This design was run with a modified .lib file in place of the original IHP SG13G2 PDK's. Gate delays, capacitances and power were changed (see the excerpt below), so these are not the results of the original IHP SG13G2. The PDK's .lef, .gds and wire RC files are unchanged.

### config.mk
export PLATFORM = ihp-sg13g2
export DESIGN_NAME = fabric_rr_arbiter
export DESIGN_NICKNAME = d
export VERILOG_FILES = /design/src/rtl/fabric_rr_arbiter.sv
export SDC_FILE = /design/constraint.sdc
export NUM_CORES = 1
export LEC_CHECK = 0
export ABC_CLOCK_PERIOD_IN_PS = 3100
export BUFFER_PORTS_ARGS = -buffer_cell sg13g2_buf_2
export CORE_UTILIZATION = 50
export CTS_CLUSTER_SIZE = 4
export DETAILED_ROUTE_END_ITERATION = 16
export HOLD_SLACK_MARGIN = 0.05
export LIB_FILES = /design/modified/sg13g2_stdcell_typ_1p20V_25C.lib
export PLACE_DENSITY_LB_ADDON = 0.08
export SETUP_SLACK_MARGIN = 0.3
export SLEW_MARGIN = 25
export SYNTH_ARGS = -nofsm -noshare
export SYNTH_HDL_FRONTEND = slang
export SYNTH_SLANG_ARGS = --single-unit
### constraint.sdc
create_clock -name clk -period 3.1 [get_ports clk]
set_input_delay 0.62 -clock clk [delete_from_list [all_inputs] [get_ports clk]]
set_output_delay 0.62 -clock clk [all_outputs]
set_load 0.01 [all_outputs]
### src/rtl/fabric_rr_arbiter.sv
// Packet-locked round-robin arbiter that drives the one-hot grant of the 8-port switch fabric.
// Optional stall watchdog is compiled in with the FABRIC_ARB_WDOG_EN macro.
module fabric_rr_arbiter #(
    parameter int unsigned ADDR_W     = 4,
    parameter logic [7:0]  WDOG_LIMIT = 8'd255
) (
    input  logic              clk,
    input  logic              rst,
    input  logic [7:0]        req,
    input  logic [7:0]        eop,
    input  logic [ADDR_W-1:0] addr [7:0],
    input  logic [7:0]        out_ready,
    output logic [7:0]        grant,
    output logic              xfer,
    output logic              busy,
    output logic [2:0]        grant_idx
`ifdef FABRIC_ARB_WDOG_EN
    ,
    output logic              wdog_fire
`endif
);

    typedef enum logic {
        ST_IDLE,
        ST_LOCKED
    } state_t;

    state_t     r_state;
    state_t     w_state_nxt;
    logic [2:0] r_grant_idx;
    logic [2:0] w_grant_idx_nxt;
    logic [2:0] r_rr_ptr;
    logic [2:0] w_rr_ptr_nxt;
    logic [2:0] r_ldst;
    logic [2:0] w_ldst_nxt;
    logic [7:0] w_eligible;
    logic       w_found;
    logic [2:0] w_winner;
    logic [2:0] w_cand;
    logic       w_locked;
    logic       w_release;

    assign w_locked = (r_state == ST_LOCKED);

    always_comb begin
        for (int i = 0; i < 8; i++) begin
            w_eligible[i] = req[i] & out_ready[addr[i][2:0]];
        end
    end

    // First eligible input at or above the rotating pointer, wrapping 7 -> 0.
    // NOTE: every always_comb output gets a default before any branch, so no latch is inferred.
    always_comb begin
        w_found  = 1'b0;
        w_winner = 3'd0;
        w_cand   = 3'd0;
        for (int k = 0; k < 8; k++) begin
            w_cand = r_rr_ptr + 3'(k);
            if (!w_found && w_eligible[w_cand]) begin
                w_found  = 1'b1;
                w_winner = w_cand;
            end
        end
    end

    // The locked destination, not the live address, qualifies every beat of the packet.
    assign xfer = w_locked & req[r_grant_idx] & out_ready[r_ldst];

`ifdef FABRIC_ARB_WDOG_EN
    logic [7:0] r_wdog_cnt;
    logic       w_wdog_fire;

    assign w_wdog_fire = w_locked & ~xfer & (r_wdog_cnt == WDOG_LIMIT - 8'd1);
    assign wdog_fire   = w_wdog_fire;
    assign w_release   = (xfer & eop[r_grant_idx]) | w_wdog_fire;

    always_ff @(posedge clk or posedge rst) begin
        if (rst) begin
            r_wdog_cnt <= 8'd0;
        end else if (!w_locked || xfer) begin
            r_wdog_cnt <= 8'd0;
        end else begin
            r_wdog_cnt <= r_wdog_cnt + 8'd1;
        end
    end
`else
    logic w_unused_cfg;

    assign w_release    = xfer & eop[r_grant_idx];
    assign w_unused_cfg = ^WDOG_LIMIT;
`endif

    always_comb begin
        w_state_nxt     = r_state;
        w_grant_idx_nxt = r_grant_idx;
        w_rr_ptr_nxt    = r_rr_ptr;
        w_ldst_nxt      = r_ldst;
        case (r_state)
            ST_IDLE: begin
                if (w_found) begin
                    w_state_nxt     = ST_LOCKED;
                    w_grant_idx_nxt = w_winner;
                    w_ldst_nxt      = addr[w_winner][2:0];
                end
            end
            ST_LOCKED: begin
                if (w_release) begin
                    w_state_nxt     = ST_IDLE;
                    w_grant_idx_nxt = 3'd0;
                    w_rr_ptr_nxt    = r_grant_idx + 3'd1;
                end
            end
            default: w_state_nxt = ST_IDLE;
        endcase
    end

    // NOTE: state registers use non-blocking assignments so all flops update from the same pre-edge values.
    always_ff @(posedge clk or posedge rst) begin
        if (rst) begin
            r_state     <= ST_IDLE;
            r_grant_idx <= 3'd0;
            r_rr_ptr    <= 3'd0;
            r_ldst      <= 3'd0;
        end else begin
            r_state     <= w_state_nxt;
            r_grant_idx <= w_grant_idx_nxt;
            r_rr_ptr    <= w_rr_ptr_nxt;
            r_ldst      <= w_ldst_nxt;
        end
    end

    // Outputs decode straight from state, so an asynchronous reset drops the grant at once.
    assign busy      = w_locked;
    assign grant     = w_locked ? (8'b1 << r_grant_idx) : 8'b0;
    assign grant_idx = r_grant_idx;

    // Destination bits above [2:0] carry no routing meaning here.
    generate
        if (ADDR_W > 3) begin : g_unused_addr
            logic w_unused_addr;
            always_comb begin
                w_unused_addr = 1'b0;
                for (int i = 0; i < 8; i++) begin
                    w_unused_addr = w_unused_addr ^ (^addr[i][ADDR_W-1:3]);
                end
            end
        end
    endgenerate

endmodule

### ihp-sg13g2_excerpts/config.mk
# From ihp-sg13g2/config.mk (excerpt)
# The design's config.mk overrides what is set with ?=.
export DONT_USE_CELLS += \
sg13g2_lgcp_1 \
sg13g2_sighold \
sg13g2_slgcp_1 \
sg13g2_dfrbp_2
export IO_PLACER_V ?= Metal2
export IO_PLACER_H ?= Metal3
export MIN_ROUTING_LAYER    ?= Metal2
export MAX_ROUTING_LAYER    ?= Metal5
### ihp-sg13g2_excerpts/tech.lef
# From ihp-sg13g2/lef/sg13g2_tech.lef (excerpt)
LAYER Metal2
  TYPE ROUTING ;
  DIRECTION VERTICAL ;
  PITCH 0.48 ;
  WIDTH 0.20 ;
END Metal2
LAYER Metal3
  TYPE ROUTING ;
  DIRECTION HORIZONTAL ;
  PITCH 0.42 ;
  WIDTH 0.20 ;
END Metal3
LAYER Metal4
  TYPE ROUTING ;
  DIRECTION VERTICAL ;
  PITCH 0.48 ;
  WIDTH 0.20 ;
END Metal4
LAYER Metal5
  TYPE ROUTING ;
  DIRECTION HORIZONTAL ;
  PITCH 0.42 ;
  WIDTH 0.20 ;
END Metal5
# From ihp-sg13g2/lef/sg13g2_stdcell.lef (excerpt)
SITE CoreSite
  CLASS CORE ;
  SIZE 0.48 BY 3.78 ;
END CoreSite
### ihp-sg13g2_excerpts/setRC.tcl
# From ihp-sg13g2/setRC.tcl (excerpt)
# Resistance in kohm and capacitance in pF, per um of wire. Final timing uses extracted values instead.
set_layer_rc -layer Metal2 -resistance 2.53519E-03 -capacitance 1.69121E-04
set_layer_rc -layer Metal3 -resistance 1.54329E-03 -capacitance 1.82832E-04
set_layer_rc -layer Metal4 -resistance 6.31424E-04 -capacitance 1.66454E-04
set_layer_rc -layer Metal5 -resistance 6.84051E-04 -capacitance 8.57431E-05
set_wire_rc -signal -resistance 2.07259E-03 -capacitance 1.73072E-04
set_wire_rc -clock -resistance 2.48603E-03 -capacitance 1.44812E-04
### ihp-sg13g2_excerpts/modified/cells.lib
/* Modified .lib (not the original IHP SG13G2 values) */
/* Excerpt of the modified library that the flow read. Cells: for some kinds of gate, the type with
   the most total area after synthesis. It also covers part of the worst setup path after synthesis.
   Delay tables are given for some arcs of that path, cut to the rows and columns near its slews and
   loads. Where several tables fit an arc's edges, the slowest sets its delay; tables that set no
   delay on this path are left out. The other tables are samples, cut to their first index points.
   Everything else is left out. */
/* /design/modified/sg13g2_stdcell_typ_1p20V_25C.lib (modified) */
library (sg13g2_stdcell_typ_1p20V_25C) {
  delay_model : table_lookup;
  capacitive_load_unit (1,pf);
  leakage_power_unit : "1pW";
  time_unit : "1ns";
  voltage_unit : "1V";
  nom_voltage : 1.2;
  power_lut_template (POWER_7x7ds1) {
    variable_1 : input_transition_time;
    variable_2 : total_output_net_capacitance;
  }
  lu_table_template (TIMING_DELAY_7x7ds1) {
    variable_1 : input_net_transition;
    variable_2 : total_output_net_capacitance;
  }
  power_lut_template (passive_POWER_7x1ds1) {
    variable_1 : input_transition_time;
  }
  cell (sg13g2_a22oi_1) {
    area : 10.8486;
    cell_leakage_power : 68.0439;
    pin (Y) {
      direction : "output";
      function : "!((A1*A2)+(B1*B2))";
      max_capacitance : 0.3;
      timing () {
        related_pin : "B2";
        timing_sense : negative_unate;
        timing_type : combinational;
        when : "(A1 * !A2)";
        cell_rise (TIMING_DELAY_7x7ds1) {
          index_1 ("0.0186, 0.0966");
          index_2 ("0.001, 0.0234, 0.039");
          values ( \
            "0.033725, 0.125091, 0.187223", \
            "0.0529356, 0.149491, 0.211863" \
          );
        }
      }
    }
    pin (A1) {
      direction : "input";
      capacitance : 0.00356915;
      rise_capacitance : 0.00354266;
      fall_capacitance : 0.00359565;
    }
    pin (A2) {
      direction : "input";
      capacitance : 0.00356004;
      rise_capacitance : 0.00361912;
      fall_capacitance : 0.00350098;
    }
    pin (B1) {
      direction : "input";
      capacitance : 0.00349355;
      rise_capacitance : 0.00365131;
      fall_capacitance : 0.0033358;
    }
    pin (B2) {
      direction : "input";
      capacitance : 0.0034677;
      rise_capacitance : 0.00354061;
      fall_capacitance : 0.0033948;
    }
  }
  cell (sg13g2_and2_1) {
    area : 9.072;
    cell_leakage_power : 70.1811;
    pin (X) {
      direction : "output";
      function : "(A*B)";
      max_capacitance : 0.3;
      timing () {
        related_pin : "A";
        timing_sense : positive_unate;
        timing_type : combinational;
        cell_rise (TIMING_DELAY_7x7ds1) {
          index_1 ("0.0186, 0.0966, 0.174");
          index_2 ("0.001, 0.0234");
          values ( \
            "0.0583418, 0.118872", \
            "0.0866687, 0.148056", \
            "0.105258, 0.167372" \
          );
        }
      }
    }
    pin (A) {
      direction : "input";
      capacitance : 0.00259341;
      rise_capacitance : 0.00259526;
      fall_capacitance : 0.00259155;
    }
    pin (B) {
      direction : "input";
      capacitance : 0.00258684;
      rise_capacitance : 0.00264129;
      fall_capacitance : 0.00253239;
    }
  }
  cell (sg13g2_buf_8) {
    area : 23.5872;
    cell_leakage_power : 374.053;
    pin (X) {
      direction : "output";
      function : "A";
      max_capacitance : 2.4;
      timing () {
        related_pin : "A";
        timing_sense : positive_unate;
        timing_type : combinational;
        cell_rise (TIMING_DELAY_7x7ds1) {
          index_1 ("0.0186, 0.0966");
          index_2 ("0.001, 0.1872, 0.312");
          values ( \
            "0.0435789, 0.100395, 0.134611", \
            "0.0730692, 0.130802, 0.164902" \
          );
        }
      }
      internal_power () {
        related_pin : "A";
        rise_power (POWER_7x7ds1) {
          index_1 ("0.0186, 0.0966, 0.174");
          index_2 ("0.001, 0.1872");
          values ( \
            "0.0239889, 0.0267325", \
            "0.0235164, 0.0254148", \
            "0.0238116, 0.0250175" \
          );
        }
      }
    }
    pin (A) {
      direction : "input";
      capacitance : 0.00856578;
      rise_capacitance : 0.00870885;
      fall_capacitance : 0.00842272;
    }
  }
  cell (sg13g2_dfrbpq_1) {
    area : 48.9888;
    cell_leakage_power : 393.097;
    pin (Q) {
      direction : "output";
      function : "IQ";
      max_capacitance : 0.3;
      timing () {
        related_pin : "CLK";
        timing_sense : non_unate;
        timing_type : rising_edge;
        cell_rise (TIMING_DELAY_7x7ds1) {
          index_1 ("0.0186, 0.0966");
          index_2 ("0.001, 0.0234, 0.039");
          values ( \
            "0.10004, 0.141796, 0.169518", \
            "0.124085, 0.166209, 0.194006" \
          );
        }
      }
    }
    pin (CLK) {
      direction : "input";
      capacitance : 0.00315744;
      rise_capacitance : 0.00338506;
      fall_capacitance : 0.00289187;
      internal_power () {
        rise_power (passive_POWER_7x1ds1) {
          index_1 ("0.0186, 0.0966, 0.174");
          values ( \
            "0.00695948, 0.00671611, 0.00673275" \
          );
        }
      }
    }
    pin (D) {
      direction : "input";
      capacitance : 0.00161837;
      rise_capacitance : 0.00160686;
      fall_capacitance : 0.00162988;
    }
    pin (RESET_B) {
      direction : "input";
      capacitance : 0.00579879;
      rise_capacitance : 0.00581011;
      fall_capacitance : 0.00578935;
    }
    ff (IQ,IQN) {
      clear : "RESET_B'";
      clocked_on : "CLK";
      next_state : "D";
    }
  }
  cell (sg13g2_inv_1) {
    area : 5.4432;
    cell_leakage_power : 44.7323;
    pin (Y) {
      direction : "output";
      function : "!(A)";
      max_capacitance : 0.3;
      timing () {
        related_pin : "A";
        timing_sense : negative_unate;
        timing_type : combinational;
        cell_rise (TIMING_DELAY_7x7ds1) {
          index_1 ("0.0186, 0.0966, 0.174");
          index_2 ("0.001, 0.0234");
          values ( \
            "0.0146009, 0.0602768", \
            "0.0282817, 0.0904391", \
            "0.0351161, 0.114331" \
          );
        }
      }
    }
    pin (A) {
      direction : "input";
      capacitance : 0.00372769;
      rise_capacitance : 0.00379496;
      fall_capacitance : 0.00366042;
    }
  }
  cell (sg13g2_mux2_1) {
    area : 18.144;
    cell_leakage_power : 137.95;
    pin (X) {
      direction : "output";
      function : "(!S*A0)+(S*A1)";
      max_capacitance : 0.3;
      timing () {
        related_pin : "S";
        timing_sense : negative_unate;
        timing_type : combinational;
        when : "(A0 * !A1)";
        cell_fall (TIMING_DELAY_7x7ds1) {
          index_1 ("0.0186, 0.0966");
          index_2 ("0.001, 0.0234, 0.039");
          values ( \
            "0.134449, 0.198543, 0.233587", \
            "0.166832, 0.230857, 0.266019" \
          );
        }
      }
      internal_power () {
        related_pin : "S";
        rise_power (POWER_7x7ds1) {
          index_1 ("0.0186, 0.0966, 0.174");
          index_2 ("0.001, 0.0234");
          values ( \
            "0.0058999, 0.00614729", \
            "0.00584053, 0.00607537", \
            "0.00582025, 0.00600907" \
          );
        }
      }
    }
    pin (A0) {
      direction : "input";
      capacitance : 0.00339227;
      rise_capacitance : 0.00344407;
      fall_capacitance : 0.00334046;
    }
    pin (A1) {
      direction : "input";
      capacitance : 0.00351922;
      rise_capacitance : 0.00357082;
      fall_capacitance : 0.00346763;
    }
    pin (S) {
      direction : "input";
      capacitance : 0.00616138;
      rise_capacitance : 0.00621784;
      fall_capacitance : 0.00610492;
    }
  }
  cell (sg13g2_nand2_1) {
    area : 7.2576;
    cell_leakage_power : 30.8733;
    pin (Y) {
      direction : "output";
      function : "!(A*B)";
      max_capacitance : 0.3;
      timing () {
        related_pin : "A";
        timing_sense : negative_unate;
        timing_type : combinational;
        cell_rise (TIMING_DELAY_7x7ds1) {
          index_1 ("0.0186, 0.0966");
          index_2 ("0.001, 0.0234");
          values ( \
            "0.0218093, 0.0833859", \
            "0.0419574, 0.124332" \
          );
        }
      }
    }
    pin (A) {
      direction : "input";
      capacitance : 0.00369399;
      rise_capacitance : 0.00374738;
      fall_capacitance : 0.0036406;
    }
    pin (B) {
      direction : "input";
      capacitance : 0.00381199;
      rise_capacitance : 0.00396292;
      fall_capacitance : 0.00366106;
    }
  }
  cell (sg13g2_nor2_1) {
    area : 7.2576;
    cell_leakage_power : 38.1448;
    pin (Y) {
      direction : "output";
      function : "!(A+B)";
      max_capacitance : 0.3;
    }
    pin (A) {
      direction : "input";
      capacitance : 0.00343597;
      rise_capacitance : 0.00340376;
      fall_capacitance : 0.00346817;
    }
    pin (B) {
      direction : "input";
      capacitance : 0.00329854;
      rise_capacitance : 0.00338183;
      fall_capacitance : 0.00321523;
    }
  }
  cell (sg13g2_nor4_1) {
    area : 10.8864;
    pin (Y) {
      direction : "output";
      function : "!(A+B+C+D)";
      max_capacitance : 0.3;
      timing () {
        related_pin : "C";
        timing_sense : negative_unate;
        timing_type : combinational;
        cell_rise (TIMING_DELAY_7x7ds1) {
          index_1 ("0.0186, 0.0966");
          index_2 ("0.001, 0.0234");
          values ( \
            "0.0536973, 0.200501", \
            "0.0668613, 0.214713" \
          );
        }
      }
    }
    pin (A) {
      direction : "input";
      capacitance : 0.00337503;
      rise_capacitance : 0.00333621;
      fall_capacitance : 0.00341383;
    }
    pin (B) {
      direction : "input";
      capacitance : 0.00339339;
      rise_capacitance : 0.00338307;
      fall_capacitance : 0.0034037;
    }
    pin (C) {
      direction : "input";
      capacitance : 0.00335873;
      rise_capacitance : 0.00337437;
      fall_capacitance : 0.00334308;
    }
    pin (D) {
      direction : "input";
      capacitance : 0.00320083;
      rise_capacitance : 0.00330464;
      fall_capacitance : 0.00309702;
    }
  }
  cell (sg13g2_o21ai_1) {
    area : 9.072;
    cell_leakage_power : 45.5904;
    pin (Y) {
      direction : "output";
      function : "!((A1+A2)*B1)";
      max_capacitance : 0.3;
      timing () {
        related_pin : "A2";
        timing_sense : negative_unate;
        timing_type : combinational;
        cell_fall (TIMING_DELAY_7x7ds1) {
          index_1 ("0.0186, 0.0966");
          index_2 ("0.001, 0.0234");
          values ( \
            "0.0342105, 0.116296", \
            "0.0544321, 0.146805" \
          );
        }
      }
    }
    pin (A1) {
      direction : "input";
      capacitance : 0.00323669;
      rise_capacitance : 0.00332561;
      fall_capacitance : 0.00314776;
    }
    pin (A2) {
      direction : "input";
      capacitance : 0.00320698;
      rise_capacitance : 0.00338644;
      fall_capacitance : 0.00302751;
    }
    pin (B1) {
      direction : "input";
      capacitance : 0.00308124;
      rise_capacitance : 0.00316764;
      fall_capacitance : 0.00299485;
    }
  }
  cell (sg13g2_or2_1) {
    area : 9.072;
    cell_leakage_power : 47.1069;
    pin (X) {
      direction : "output";
      function : "(A+B)";
      max_capacitance : 0.3;
      timing () {
        related_pin : "A";
        timing_sense : positive_unate;
        timing_type : combinational;
        cell_rise (TIMING_DELAY_7x7ds1) {
          index_1 ("0.0186, 0.0966, 0.174");
          index_2 ("0.001, 0.0234");
          values ( \
            "0.0529847, 0.115001", \
            "0.0879186, 0.150426", \
            "0.110447, 0.173772" \
          );
        }
      }
    }
    pin (A) {
      direction : "input";
      capacitance : 0.00237;
      rise_capacitance : 0.00236093;
      fall_capacitance : 0.00237906;
    }
    pin (B) {
      direction : "input";
      capacitance : 0.00220524;
      rise_capacitance : 0.002255;
      fall_capacitance : 0.00215546;
    }
  }
  cell (sg13g2_xnor2_1) {
    area : 14.5152;
    cell_leakage_power : 122.703;
    pin (Y) {
      direction : "output";
      function : "!(A^B)";
      max_capacitance : 0.3;
      timing () {
        related_pin : "A";
        timing_sense : non_unate;
        timing_type : combinational;
        cell_rise (TIMING_DELAY_7x7ds1) {
          index_1 ("0.0186, 0.0966, 0.174");
          index_2 ("0.001, 0.0234, 0.039");
          values ( \
            "0.0533082, 0.182687, 0.27082", \
            "0.080299, 0.214211, 0.302701", \
            "0.0970663, 0.24144, 0.330694" \
          );
        }
      }
    }
    pin (A) {
      direction : "input";
      capacitance : 0.00567801;
      rise_capacitance : 0.00571153;
      fall_capacitance : 0.00564449;
    }
    pin (B) {
      direction : "input";
      capacitance : 0.00513919;
      rise_capacitance : 0.00516071;
      fall_capacitance : 0.00511768;
    }
  }
}
Results with the modified .lib:
======== Use of the excerpt's cells after synthesis ========
cells by type
  library cell      count  area (um^2)
  mux2_1            51     925.3
  dfrbpq_1          10     489.9
  buf_8             17     401.0
  nor2_1            26     188.7
  nand2_1           25     181.4
  o21ai_1           18     163.3
  a22oi_1           15     162.7
  and2_1            10     90.7
  inv_1             12     65.3
  nor4_1            6      65.3
  or2_1             5      45.4
  xnor2_1           2      29.0
  other types (24)  138    2313.4
  total             335    5121.5

======== Cell delays on the worst setup path before layout ========
No wires, ideal clock.
launch
  path type ............................... input port to flip-flop
  input arrival ........................... 0.6200 ns
arc by arc
  library cell  timing arc  edge in and out  slew at the input (ns)  output load (pF)  cell delay (ns)
  buf_8         A->X        rise->rise       0.0000                  0.0220            0.0429
  mux2_1        S->X        rise->fall       0.0184                  0.0035            0.1415
  a22oi_1       A2->Y       fall->rise       0.0355                  0.0139            0.0993
  a21oi_2       A2->Y       rise->fall       0.1063                  0.0240            0.0864
  mux2_2        A1->X       fall->fall       0.0672                  0.0155            0.1610
  mux4_1        A3->X       fall->fall       0.0541                  0.0157            0.2314
  nor4_1        C->Y        fall->rise       0.0776                  0.0034            0.0794
  o21ai_1       A2->Y       rise->fall       0.0680                  0.0109            0.0860
  a22oi_1       B2->Y       fall->rise       0.0746                  0.0039            0.0596
  buf_4         A->X        rise->rise       0.0503                  0.0360            0.0909
  buf_16        A->X        rise->rise       0.0416                  0.0599            0.0614
  mux2_1        S->X        rise->fall       0.0232                  0.0034            0.1433
  mux4_1        A3->X       fall->fall       0.0353                  0.0035            0.1815
  mux2_1        A1->X       fall->fall       0.0388                  0.0016            0.1041
end of the path
  arrival ................................. 2.1888 ns
  data required time ...................... 3.0221 ns
  setup slack ............................. 0.8334 ns

Results with the modified .lib:
==> summary.md <==
- no — setup repair after global routing missed its margin
- 0.26 ns — largest incremental delay on the critical path
- 26 — row count
- 2.668 ns — final critical delay including setup and external delays
- mux2_1 — most numerous cell on the critical path
- register — capturing element type of the critical path
- 136.2 um — y dimension of the die
- mux2_1 (18%), mux4_1 (17%), dfrbpq_1 (9.6%), buf_8 (7.8%), nor2_1 (3.7%) — top post-synthesis cells by area
- 335 — instance count of the mapped netlist
- 5153 um^2 — total placed instance area
- 9875 um — final HPWL from detailed placement
- 0.034 — Clock Power Share
- 374.8 MHz — Fmax achieved
- 1.555 mW — post-layout total power
- 10 — flip-flop and latch count after synthesis
- dfrbpq_1 — top flip-flop cell by instance count after synthesis
- 8 — worst-path maximum fanout
- 146 — Iter 0 DRT Violations
- reg -> reg — classification of the worst-slack hold path
- 0 ns — setup tns final
- 0.003842 ns — worst setup skew after layout
- 385 — number of instances in the placed design
- 3 — number of buffers added by the clock tree synthesis step
- 0.7319 mW — internal power component
- 5122 um^2 — summed instance area of the synthesized netlist
- 298.3 nW/um^2 — Power per Cell Area
- finished, final reports clean — status
- 0.09565 — portion of the post-synthesis area used by sequential elements
- 2753 — number of global-route vias before repair
- 0 — antenna diode count
- 0.822 — portion of total power attributed to combinational logic
- 36 — post-synthesis cell type count
- 0.13 ns — worst-skew pair later-pin latency
- mux2_1 — most numerous cell in the Yosys netlist
- 1 — count of H-tree levels built during CTS
- 0.5291 — switching power as a share of total power
- 0.2941 ns — worst setup slack after placement
- input port — Worst setup SP type
- 0.08358 — total routing resource utilization after global routing
- 0.8225 mW — NetSw
- 71 — I/O pins
- 0 — total global routing overflow
- 0.4322 ns — final setup margin
- 1.736% — P&R area growth vs syn
- 9 — pin count of the biggest net entering global routing
- 0.1807 — share of Yosys cell area claimed by the top area cell type
- 389 — Layout Cells excl Fill
- mux2_1 (51), nor2_1 (26), nand2_1 (25), mux4_1 (23), o21ai_1 (18) — leading cell types by count after synthesis
- buf_4 — Clk Tree Root Cell
- 9907 um^2 — core box area
- mux2_1 — library cell with the largest summed area after synthesis
- 0.2429 ns — worst hold slack
- 0.03 ns — post-CTS clock slew at the launch and capture registers of the worst setup and hold paths
- 0.144 — part of the total power dissipated in sequential elements
- 0 — # setup viols final
- 0 — count of hold-fix buffers inserted at cts
- 449 — final layout net count
- 1 — number of warnings reported in the yosys synthesis log
- 0.5242 — last weighted congestion value of the routability-driven placer
- 0.2795 ns — slew at the pin closest to its max-slew limit
- 3.16 ns — critical path data required time
- 2660 — Via Count
- 5211 um^2 — fin area
- 0 — DRC errors left
- 0.8885 — worst slew margin relative to its limit
- 136.2 um — horizontal extent of the die
- 0.8606 — post-route fraction of the period consumed by the critical path
- in -> reg — Worst Setup Path Type
- 10 — sinks on the clock net
- 4 — first-pass iteration count of the detailed router
- 0 — number of max-cap violations
- 0.5170 — starting utilization of the core area
- busy — startpoint of the worst hold path
- 62 — number of input and output port buffers inserted
- 0 — number of max-fanout violations in the final report
- 393 — syn nets
- 2.72 ns — Data arrival, critical path
- 6.838 — ratio of routed vias to standard cells
- 0.5260 — utilization after layout
- built — clock tree from TritonCTS
- 3.445 mV — worst voltage drop across the vdd grid
- 0 — TAP cells
- 11580 um — routed wire length
- 0.2262 — proportion of layout cells with a drive suffix above 1
- 0 — number of nets with antenna violations after detailed routing
- 0 — initial antenna violation count
- 0 — number of pins exceeding their max-slew limit in the final report
- mux4_1 — CP max stage cell
- 15.29 um^2 — syn avg cell area
- 125.6 nW — Leak
- r_rr_ptr[1] — Worst R2R Start
- 18550 um^2 — full die area
- 29.78 um — routed wire length per instance
- 17640 um — first-pass GRT wire length
- 0 — Final Hold Fails
- out_ready[2] — launching instance or port of the critical path
- 2 — buffer levels on the longest clock path
- buf_2 > buf_1 > mux2_1 > a22oi_1 > a21oi_2 > mux2_2 > mux4_1 > nor4_1 > o21ai_1 > a22oi_1 > buf_2 > buf_1 > mux2_1 > mux4_1 > mux2_1 — cell-by-cell trace of the critical path
-- layer usage --
layer	vias to the layer above	GRT usage	wire [um]
Metal5	-	0	0
Metal4	0	0.002037	469
Metal3	71	0.1249	4855
Metal2	1218	0.2187	6257
Metal1	1371	-	-
-- cell usage in the layout, fill, tap and decap left out --
cell type	instances
a21o_1	10
a21oi_1	16
a21oi_2	7
a221oi_1	6
a22oi_1	15
and2_1	10
and3_1	1
and4_1	1
buf_1	27
buf_2	63
buf_4	4
dfrbpq_1	10
inv_1	12
inv_2	1
mux2_1	51
mux2_2	7
mux4_1	23
nand2_1	25
nand2b_1	3
nand3_1	2
nand3b_1	1
nand4_1	5
nor2_1	26
nor2b_1	17
nor2b_2	1
nor3_1	5
nor3_2	4
nor4_1	6
nor4_2	1
o21ai_1	18
or2_1	5
or3_1	2
or4_1	2
xnor2_1	2
-- kinds of logic after synthesis --
group | Yosys count | share of synthesized area
DFF | 10 | 0.09565
xor gates and xnor gates | 2 | 0.005668
muxes | 81 | 0.3791
AOI/OAI and AO/OA | 72 | 0.1536
buffers and inverters | 53 | 0.1580
and+or+nand+nor | 117 | 0.2080
-- critical path: cells and delay by family --
kind                   cells  cell delay [ns]
buffers and inverters      4             0.49
AOI/OAI and AO/OA          4             0.44
muxes                      6             1.09
and+or+nand+nor            1             0.09
-- state kept, by name, indices dropped and copies added (netlist names) --
signal     count
r_ldst         3
grant_idx      3
r_rr_ptr       3
busy           1
-- power groups by stage --
| stage | logic, mW | clock network [mW] | registers [mW] |
|---|---|---|---|
| after floorplan | 1.13 | 0 | 0.199 |
| after global placement | 1.26 | 0 | 0.226 |
| after detailed placement | 1.27 | 0 | 0.226 |
| after CTS | 1.27 | 0.0523 | 0.227 |
| after global routing | 1.38 | 0.0599 | 0.234 |
| final | 1.28 | 0.0521 | 0.224 |
-- final timing paths --
| kind | endpoint | slack (ns) | cells after the start |
|---|---|---|---|
| max | r_ldst[0] | 0.43 | 15 |
| min | busy | 0.24 | 1 |
| max reg2reg | r_ldst[0] | 0.91 | 12 |
| min reg2reg | busy | 0.24 | 1 |
| max in group asynchronous | r_rr_ptr[1] | 2.22 | 3 |
| min in group asynchronous | r_ldst[1] | 0.67 | 2 |
-- timing repair --
action | CTS | global route
resized for setup | 0 | 0
setup buffers | 0 | 1
endpoints found under the setup margin | 0 | 3
-- final cells by class --
class	count	area (um^2)
fillers	622	4696
clock buffers	3	43.55
repair buffers	91	782.0
flip-flops and latches	10	489.9
inverters	13	72.58
multi-input cells	272	3823
Power figures use the tool's default switching activity.
